$ cat src/rtl/spart_driver.sv
// Echo initiator for the SPART: programs the divisor, then reads each byte and writes it back.
// Accesses are 1-cycle registered strobes; an echo waits indefinitely for tbr.
module spart_driver #(
  parameter logic [15:0] DIV_4800  = 16'd650,
  parameter logic [15:0] DIV_9600  = 16'd325,
  parameter logic [15:0] DIV_19200 = 16'd162,
  parameter logic [15:0] DIV_38400 = 16'd80
) (
  input  logic       clk,
  input  logic       rst,
  input  logic [1:0] br_cfg,
  input  logic       rda,
  input  logic       tbr,
  input  logic [7:0] databus_in,
  output logic       iocs,
  output logic       iorw,
  output logic [1:0] ioaddr,
  output logic [7:0] databus_out,
  output logic [7:0] echo_count
);

  // Each state names the access visible on the bus during that cycle;
  // START is the single quiet cycle after reset that precedes CFG_LO.
  typedef enum logic [2:0] {
    START,
    CFG_LO,
    CFG_HI,
    IDLE,
    READ_RX,
    WAIT_TBR,
    WRITE_TX
  } state_t;

  state_t     state;
  logic [1:0] cfg_shadow;
  logic [7:0] held;

  function automatic logic [15:0] div_of(input logic [1:0] sel);
    case (sel)
      2'b00:   div_of = DIV_4800;
      2'b01:   div_of = DIV_9600;
      2'b10:   div_of = DIV_19200;
      default: div_of = DIV_38400;
    endcase
  endfunction

  logic [15:0] div_shadow;
  logic [15:0] div_new;
  assign div_shadow = div_of(cfg_shadow);
  assign div_new    = div_of(br_cfg);

  always_ff @(posedge clk) begin
    if (rst) begin
      state       <= START;
      iocs        <= 1'b0;
      iorw        <= 1'b1;
      ioaddr      <= 2'b00;
      databus_out <= 8'h00;
      echo_count  <= 8'h00;
      held        <= 8'h00;
      cfg_shadow  <= br_cfg;
    end else begin
      iocs        <= 1'b0;
      iorw        <= 1'b1;
      ioaddr      <= 2'b00;
      databus_out <= 8'h00;
      case (state)
        START: begin
          state       <= CFG_LO;
          iocs        <= 1'b1;
          iorw        <= 1'b0;
          ioaddr      <= 2'b10;
          databus_out <= div_shadow[7:0];
        end
        CFG_LO: begin
          state       <= CFG_HI;
          iocs        <= 1'b1;
          iorw        <= 1'b0;
          ioaddr      <= 2'b11;
          databus_out <= div_shadow[15:8];
        end
        CFG_HI: state <= IDLE;
        IDLE: begin
          if (rda) begin
            state <= READ_RX;
            iocs  <= 1'b1;
          end else if (br_cfg != cfg_shadow) begin
            // Shadow is not yet updated here, so the low byte uses the live select.
            cfg_shadow  <= br_cfg;
            state       <= CFG_LO;
            iocs        <= 1'b1;
            iorw        <= 1'b0;
            ioaddr      <= 2'b10;
            databus_out <= div_new[7:0];
          end
        end
        READ_RX: begin
          held  <= databus_in;
          state <= WAIT_TBR;
        end
        WAIT_TBR: begin
          if (tbr) begin
            state       <= WRITE_TX;
            iocs        <= 1'b1;
            iorw        <= 1'b0;
            databus_out <= held;
          end
        end
        WRITE_TX: begin
          echo_count <= echo_count + 8'd1;
          state      <= IDLE;
        end
        default: state <= START;
      endcase
    end
  end

endmodule

$ cat config.mk
export PLATFORM = asap7
export DESIGN_NAME = spart_driver
export DESIGN_NICKNAME = d
export VERILOG_FILES = /design/src/rtl/spart_driver.sv
export SDC_FILE = /design/constraint.sdc
export NUM_CORES = 1
export LEC_CHECK = 0
export ABC_AREA = 1
export BUFFER_PORTS_ARGS = -buffer_cell BUFx2_ASAP7_75t_R
export CAP_MARGIN = 20
export CORE_AREA = 3 3 10.9 9.2
export CORNER = WC
export CTS_CLUSTER_DIAMETER = 15
export DETAILED_ROUTE_END_ITERATION = 10
export DIE_AREA = 0 0 13.9 12.2
export GPL_ROUTABILITY_DRIVEN = 1
export GPL_TIMING_DRIVEN = 0
export HOLD_SLACK_MARGIN = 10.0
export PLACE_DENSITY = 0.84
export SLEW_MARGIN = 15
export SYNTH_ARGS = -nofsm -noshare
export SYNTH_HDL_FRONTEND = slang
export SYNTH_SLANG_ARGS = --single-unit
$ cat constraint.sdc
# times in ps, capacitances in fF
create_clock -name clk -period 425 [get_ports clk]
set_input_delay 42.5 -clock clk [delete_from_list [all_inputs] [get_ports clk]]
set_output_delay 42.5 -clock clk [all_outputs]
set_load 2 [all_outputs]
# After elaboration in Yosys (flattened, before gate mapping)
# Index checks and enable logic that the tools add are counted.
# totals
reg_bits,33
latch_bits,0
ramBits,0
mem_bits_ro,0
output_inout_bits,20
memories,0
# classes
addsub,1
multipliers,0
div,0
order_cmp,0
n_eq_ne,14
n_shift,0
n_mux,25
n_bitwise,0
n_reduce_logical,9
# op_table
operator,n
$pmux W8 S4,1
$pmux W10 S3,1
$mux W8,3
$pmux W8 S3,1
$pmux W3 S6,1
$mux W2,6
$eq A3 B3 Y1 const B,3
$mux W3,3
$add A8 B1 Y8 const B,1
$eq A3 B2 Y1 const B,2
$mux W1,6
$pmux W1 S3,2
$pmux W2 S3,1
$eq A2 B1 Y1 const B,2
$eq A2 B2 Y1 const B,2
$logic_not A2 Y1,2
$ne A2 B2 Y1 const B,2
$reduce_bool A2 Y1,2
$reduce_or A2 Y1,2
$eq A3 B1 Y1 const B,1
$logic_not A3 Y1,1
$ne A3 B3 Y1 const B,1
$reduce_and A3 Y1,1
$ne A2 B2 Y1,1
$reduce_and A2 Y1,1

# Longest topological paths before layout
# Gate-level depths: netlist of the first run.
# depth
word_depth,5
ltp_mapped,8

# Worst setup path after synthesis of the first run
# No wires, ideal clock.
# synth_path
path_kind,reg-to-reg
from,reg state[0]
to,reg cfg_shadow[1]
t_arrival_ps,303.8
t_required_ps,395.1
path_slack_ps,91.3
stages_incl_launch_ff,8
path_buffers,0
cell_sequence,DFFHQNx1 INVx3 AND3x4 INVx3 NOR2x2 AOI21x1 NAND2x1 OAI21x1
# synth_via
elab_chain_cells,3
# synth_rtl
item,line,text
"start, declared",34,state_t state;
"start signal, assigned",54,state <= START;
"start signal, assigned",69,state <= CFG_LO;
"start signal, assigned",76,state <= CFG_HI;
$eq A3 B2 Y1,67,case (state)
$reduce_bool A2 Y1 (no source line),-,
$reduce_and A3 Y1 (no source line),-,
"end signal, assigned",61,cfg_shadow <= br_cfg;
"end signal, assigned",89,cfg_shadow <= br_cfg;
"end, declared",35,logic [1:0] cfg_shadow;
# No other way between the ends.
# A chain may end at the register's enable or synchronous reset.

# Final worst setup path of the first run
# layout_path
from,reg state[0]
to,reg cfg_shadow[0]
# The elaborated chain is that of the path after synthesis.

==> flow_metrics.py, run 1 <==
metrics = {
    "outcome": {
        "status": "complete, no violations",
    },
    "worst_setup_path": {
        "r2r_slack_ps": 63,
        "worst-path-buf-inv": 2,
        "slowest_stage": "DFFHQNx1",
        "r2r-end": "cfg_shadow[0]",
        "cpMostUsedCell": "INVx3",
        "end_kind": "flip-flop",
        "path_cells": "INVx3, AND3x4, INVx3, NOR2x2, AOI21x1, NAND2x1, OAI21x1",
        "r2r_cells": 7,
        "worstPathArrival_ps": 415,
        "worstPathMaxFanout": 7,
        "crit_path_start": "state[0]",
        "cp.required_ps": 478,
        "crit_cells": 7,
        "crit_path_start_kind": "flip-flop",
        "slowest_delay_ps": 121,
        "r2r-start": "state[0]",
        "crit_family": "flip-flops",
        "crit_type": "flip-flop to flip-flop",
        "critPathCapture": "cfg_shadow[0]",
    },
    "sta": {
        "hold_viol_final": 0,
        "worst_pin_slew_ps": 93.40,
        "post-route-period-util_pct": 85.18,
        "fin_crit_ps": 362.0,
        "final_max_slew_viol_count": 0,
        "final.setup_skew_ps": 7.158,
        "setup_viol": 0,
        "fmax_mhz": 2762,
        "finalSetupTns_ps": 0,
        "maxSlewHeadroom_pct": 70.81,
        "grt_setup_unrepaired": "false",
    },
    "clocking": {
        "htree_levels": 2,
        "cts_buffer_depth": 2,
        "clock-sinks": 33,
        "cts_setup_buffers": 0,
        "clock_latency_ps": 75,
        "cts_root_buf": "BUFx2",
        "clk_pin_slew_ps": 47,
        "numCtsBuffers": 5,
        "cts_tree": "done",
    },
    "die": {
        "io_pins": 34,
        "die_h_microns": 12.20,
        "rows": 22,
        "start_util_pct": 53.73,
        "die_w_microns": 13.90,
        "die_area_sq_um": 169.6,
        "core_area_sq_um": 46.51,
    },
    "yosys": {
        "ys_ff_latch": 33,
        "ys_warn_count": 1,
        "synth.distinct_cells": 29,
        "synth_ff_type": "DFFHQNx1",
        "synth_fp_nets": 212,
        "synth_most_common_cell": "INVx1",
        "synth.largest_area_cell": "DFFHQNx1",
        "syn_area_sq_um": 24.99,
        "async_reset_ff_share_pct": 0,
        "syn-instance-count": 198,
        "ys_seq_area_share_pct": 38.51,
        "ys_top_cells_by_count": "37 x INVx1, 33 x DFFHQNx1, 18 x AOI21x1",
        "avgSynthCellArea_sq_um": 0.1262,
        "synth.top_cell.area_share_pct": 38.51,
        "synth_top_cells_by_area": "DFFHQNx1 39%, AOI21x1 8.4%, INVx1 6.5%",
    },
    "finish": {
        "stdcell_count": 286,
        "areaGrowthSynthToFinish_pct": 18.85,
        "nNetsFinal": 255,
        "antenna_cells": 0,
        "drive_above_1_share_pct": 37.19,
    },
    "pwr": {
        "p_sw_w": 0.00004186,
        "peakVddDrop_mv": 1.784,
        "power.share.sequential_pct": 50.6,
        "power.internal_w": 0.0001133,
        "pwr-share-clk_pct": 30.2,
        "p_leak_nw": 373.0,
        "p_comb_share_pct": 19.2,
        "netSwitchingFraction_pct": 26.91,
        "powerDensity_nw_per_um2": 5238,
    },
    "routing": {
        "wire_per_inst_microns": 1.566,
        "route.layer.m2.wl_microns": 181,
        "route.m4.wl_microns": 82,
        "route.m3.wl_microns": 165,
        "vias_per_cell": 5.888,
        "routed_wl_microns": 448,
        "drc_errors": 0,
        "drt_pass1_iterations": 3,
        "ant_nets": 0,
        "drt_iter0_markers": 57,
        "via_count": 1684,
    },
    "global_route": {
        "grt_max_degree": 11,
        "grt_use_total_pct": 3.336,
        "grt_first_pass_wirelength_microns": 720,
        "grt.overflow.total": 0,
        "grt_pass1_vias": 1469,
    },
    "placed_design": {
        "io_buffers": 32,
        "gp_congestion": 0.5167,
        "place_inst": 274,
        "dp_hpwl_microns": 374.8,
    },
    "min_path": {
        "hold_path_class": "input pin to flip-flop",
    },
    "run": {
        "maxCapViolations": 0,
    },
}
## placed cells by master (no fill, tap or decap), drive strengths merged
cell type  instances
OA211              9
OR3                9
AOI221             1
AND2               3
XNOR2              2
OAI21              4
OR2                1
NOR3               4
OA21               4
DFFHQN            33
AND3              13
AOI22              4
NOR2              14
NAND2             10
BUF               59
OR4                4
NAND3              1
AO21               7
AOI21             18
INV               42
## worst min-delay path, delay by kind of cell
kind	cells	cell delay (ps)
AOI/OAI and AO/OA	1	20
buffers and inverters	2	56
## metal layers
metal | vias up | GRT usage (%) | part of all wire (%)
M1 | 717 | - | -
M2 | 856 | 7.762 | 40
M3 | 96 | 4.780 | 37
M4 | 15 | 2.930 | 18
M5 | 0 | 1.137 | 3.8
M6 | 0 | 0 | 0
M7 | - | 0 | 0
## registers in the layout, indices dropped and copies added, names as in the netlist
signal and flops:
iocs 1, echo_count 8, ioaddr 2, cfg_shadow 2, held 8, state 3, iorw 1, databus_out 8
## repair_timing
item | CTS | global route
hold buffers | 2 | 2
gates resized for setup | 0 | 0
endpoints found under the hold margin | 4 | 4
## power by group through the flow
stage	Clock, W	Combinational (W)	Sequential (W)
after floorplan	0	0.0000231	0.0000816
after global placement	0	0.0000296	0.0000817
after detailed placement	0	0.0000298	0.0000817
after CTS	0.0000474	0.0000301	0.0000787
after global routing	0.0000499	0.0000319	0.0000788
final	0.0000470	0.0000299	0.0000786
## layout make-up
| class | count | area [sq um] |
|---|---|---|
| fillers | 243 | 16.81 |
| multi-input cells | 108 | 12.00 |
| flip-flops and latches | 33 | 9.623 |
| repair buffers | 36 | 2.624 |
| inverters | 42 | 1.983 |
| plain buffers | 15 | 1.385 |
| well taps | 44 | 1.283 |
| clock buffers | 8 | 0.8019 |
## stage by stage
stage | util [%] | setup WS [ps] | hold slack (ps) | total power [W] | instance area (sq um)
final | 63.86 | 62.97 | 19.82 | 0.0001556 | 29.70
after global routing | 63.86 | 53.61 | 18.35 | 0.0001606 | 29.70
after CTS | 63.54 | 65.05 | 11.70 | 0.0001561 | 29.55
after detailed placement | 61.50 | 71.86 | 84.71 | 0.0001115 | 28.61
after global placement | 61.50 | 75.12 | 85.55 | 0.0001113 | 28.61
after floorplan | - | 91.30 | 55.22 | 0.0001046 | 24.99
## how the worst min path moves through the flow
| stage | start | to | slack (ps) | cells after the start |
|---|---|---|---|---|
| 4_1_cts | br_cfg[1] | cfg_shadow[1] | 12 | 3 |
| 6_report | rst | state[0] | 20 | 3 |
| 3_3_place_gp | rst | state[0] | 86 | 2 |
| 5_1_grt | rst | state[0] | 18 | 3 |
| 2_1_floorplan | br_cfg[0] | databus_out[6] | 55 | 2 |
| 3_5_place_dp | rst | state[0] | 85 | 2 |
## cells by family (layout without fill, tap and decap cells)
logic type / Yosys count / after routing / share of synthesized area [%]
buffers and inverters: 57 / 101 / 13.48
xor gates and xnor gates: 2 / 2 / 1.284
and+or+nand+nor: 59 / 59 / 25.03
DFF: 33 / 33 / 38.51
AOI/OAI and AO/OA: 47 / 47 / 21.70
Note: power is estimated with default switching activity, not from simulation.
==> inputs of run 2 (changes only) <==
--- a/config.mk
+++ b/config.mk
@@ -16,6 +16,7 @@
 export GPL_ROUTABILITY_DRIVEN = 1
 export GPL_TIMING_DRIVEN = 0
 export HOLD_SLACK_MARGIN = 10.0
+export MAX_ROUTING_LAYER = M5
 export PLACE_DENSITY = 0.84
 export SLEW_MARGIN = 15
 export SYNTH_ARGS = -nofsm -noshare
==> flow_metrics.py, run 2 (synthesis results as in run 1) <==
metrics = {
    "routing": {
        "drt_pass1_iterations": 3,
        "routed_wl_microns": 446,
        "drc_errors": 0,
        "drt_iter0_markers": 43,
        "wire_per_inst_microns": 1.559,
        "via_count": 1665,
        "ant_nets": 0,
        "vias_per_cell": 5.822,
    },
    "finish": {
        "multi_input_area_sq_um": 12.00,
        "drive_above_1_share_pct": 37.19,
        "areaGrowthSynthToFinish_pct": 18.85,
        "fill_cells": 243,
        "nNetsFinal": 255,
        "reg_top3": "databus_out: 8 flops, echo_count: 8 flops, held: 8 flops",
        "finalInstanceArea_sq_um": 29.70,
        "final_common_cell": "BUFx2",
        "antenna_cells": 0,
        "layout_common_cells": "48 x BUFx2, 37 x INVx1, 33 x DFFHQNx1",
        "regArea_sq_um": 9.623,
    },
    "worst_setup_path": {
        "r2r-start": "state[0]",
        "r2r_cells": 7,
        "crit_path_start": "state[0]",
        "worstPathMaxFanout": 7,
        "crit_path_start_kind": "flip-flop",
        "end_kind": "flip-flop",
        "r2r_slack_ps": 64,
        "crit_type": "flip-flop to flip-flop",
        "worstPathArrival_ps": 415,
        "cp.required_ps": 479,
        "r2r-end": "cfg_shadow[0]",
    },
    "clocking": {
        "numCtsBuffers": 5,
        "cts_root_buf": "BUFx2",
        "cts_tree": "done",
        "cts_buffer_depth": 2,
        "clk_pin_slew_ps": 47,
        "htree_levels": 2,
        "post_cts_resize_count": 0,
        "clock-sinks": 33,
        "clock_latency_ps": 75,
    },
    "die": {
        "start_util_pct": 53.73,
        "core_area_sq_um": 46.51,
        "io_pins": 34,
        "die_h_microns": 12.20,
        "die_w_microns": 13.90,
        "rows": 22,
        "die_area_sq_um": 169.6,
    },
    "sta": {
        "final_max_slew_viol_count": 0,
        "setup_viol": 0,
        "maxSlewHeadroom_pct": 71.19,
        "final.setup_skew_ps": 7.498,
        "worst_pin_slew_ps": 92.20,
        "grt_setup_unrepaired": "false",
        "post-route-period-util_pct": 84.98,
        "fmax_mhz": 2769,
        "finalSetupTns_ps": 0,
        "hold_viol_final": 0,
        "fin_hold_ws_ps": 19.57,
        "fin_crit_ps": 361.2,
    },
    "min_path": {
        "hold_path_class": "input pin to flip-flop",
        "min_to": "state[0]",
        "worstHoldStart": "rst",
        "hold_depth": 3,
    },
    "outcome": {
        "status": "complete, no violations",
    },
    "pwr": {
        "powerDensity_nw_per_um2": 5237,
        "power.total_w": 0.0001555,
        "p_leak_nw": 373.0,
        "peakVddDrop_mv": 1.783,
    },
    "placed_design": {
        "gp_congestion": 0.5761,
        "dp_hpwl_microns": 374.8,
        "io_buffers": 32,
        "dpl_cell_area_sq_um": 28.61,
    },
    "run": {
        "maxCapViolations": 0,
    },
    "global_route": {
        "grt_pass1_vias": 1456,
        "grt.overflow.total": 0,
        "grt_max_degree": 11,
        "grt_use_total_pct": 4.338,
        "grt_first_pass_wirelength_microns": 725,
    },
}
==> run 2: cell counts in the layout (fill, tap and decap cells not counted) <==
Identical to the previous run, type by type.
==> run 2: cell type report <==
class | instances | area share [%]
multi-input cells | 108 | 40.40
plain buffers | 15 | 4.664
flip-flops and latches | 33 | 32.40
well taps | 44 | 4.320
clock buffers | 8 | 2.700
repair buffers | 36 | 8.837
inverters | 42 | 6.676
==> run 2: stage by stage <==
stage	std cells	util [%]	setup WS [ps]
after global routing	286	63.86	53.61
final	286	63.86	63.84
after global placement	274	61.50	75.05
after detailed placement	274	61.50	71.79
after floorplan	198	-	91.30
after CTS	284	63.54	64.98
==> run 2: critical path, stage by stage (launching register included) <==
cell	delay (ps)
DFFHQNx1	120
INVx3	40
AND3x4	51
INVx3	23
NOR2x2	23
AOI21x1	41
NAND2x1	26
OAI21x1	15
==> run 2: worst max-delay path by stage <==
stage | endpoint | slack, ps | cells after the start
2_1_floorplan | cfg_shadow[1] | 91 | 7
3_3_place_gp | cfg_shadow[1] | 75 | 7
3_5_place_dp | cfg_shadow[1] | 72 | 7
4_1_cts | cfg_shadow[0] | 65 | 7
5_1_grt | cfg_shadow[0] | 54 | 7
6_report | cfg_shadow[0] | 64 | 7
==> run 2: power breakdown <==
group / leakage [nW] / switching (W) / internal (W)
Clock: 12.7 / 0.0000233 / 0.0000237
Combinational: 272 / 0.0000168 / 0.0000129
Sequential: 87.8 / 0.00000182 / 0.0000767
==> run 2: per-layer routing <==
| layer | GRT usage [%] | wire, microns | share of wire (%) | vias to the layer above |
|---|---|---|---|---|
| M1 | - | - | - | 717 |
| M2 | 7.842 | 187 | 42 | 846 |
| M3 | 4.851 | 164 | 37 | 87 |
| M4 | 2.838 | 78 | 17 | 15 |
| M5 | 1.043 | 15 | 3.4 | 0 |
| M6 | - | 0 | 0 | 0 |
| M7 | - | 0 | 0 | - |
==> run 2: repair_timing <==
action,4_1_cts,5_1_grt
setup buffers,0,0
endpoints found under the hold margin,4,4
hold buffers,2,2
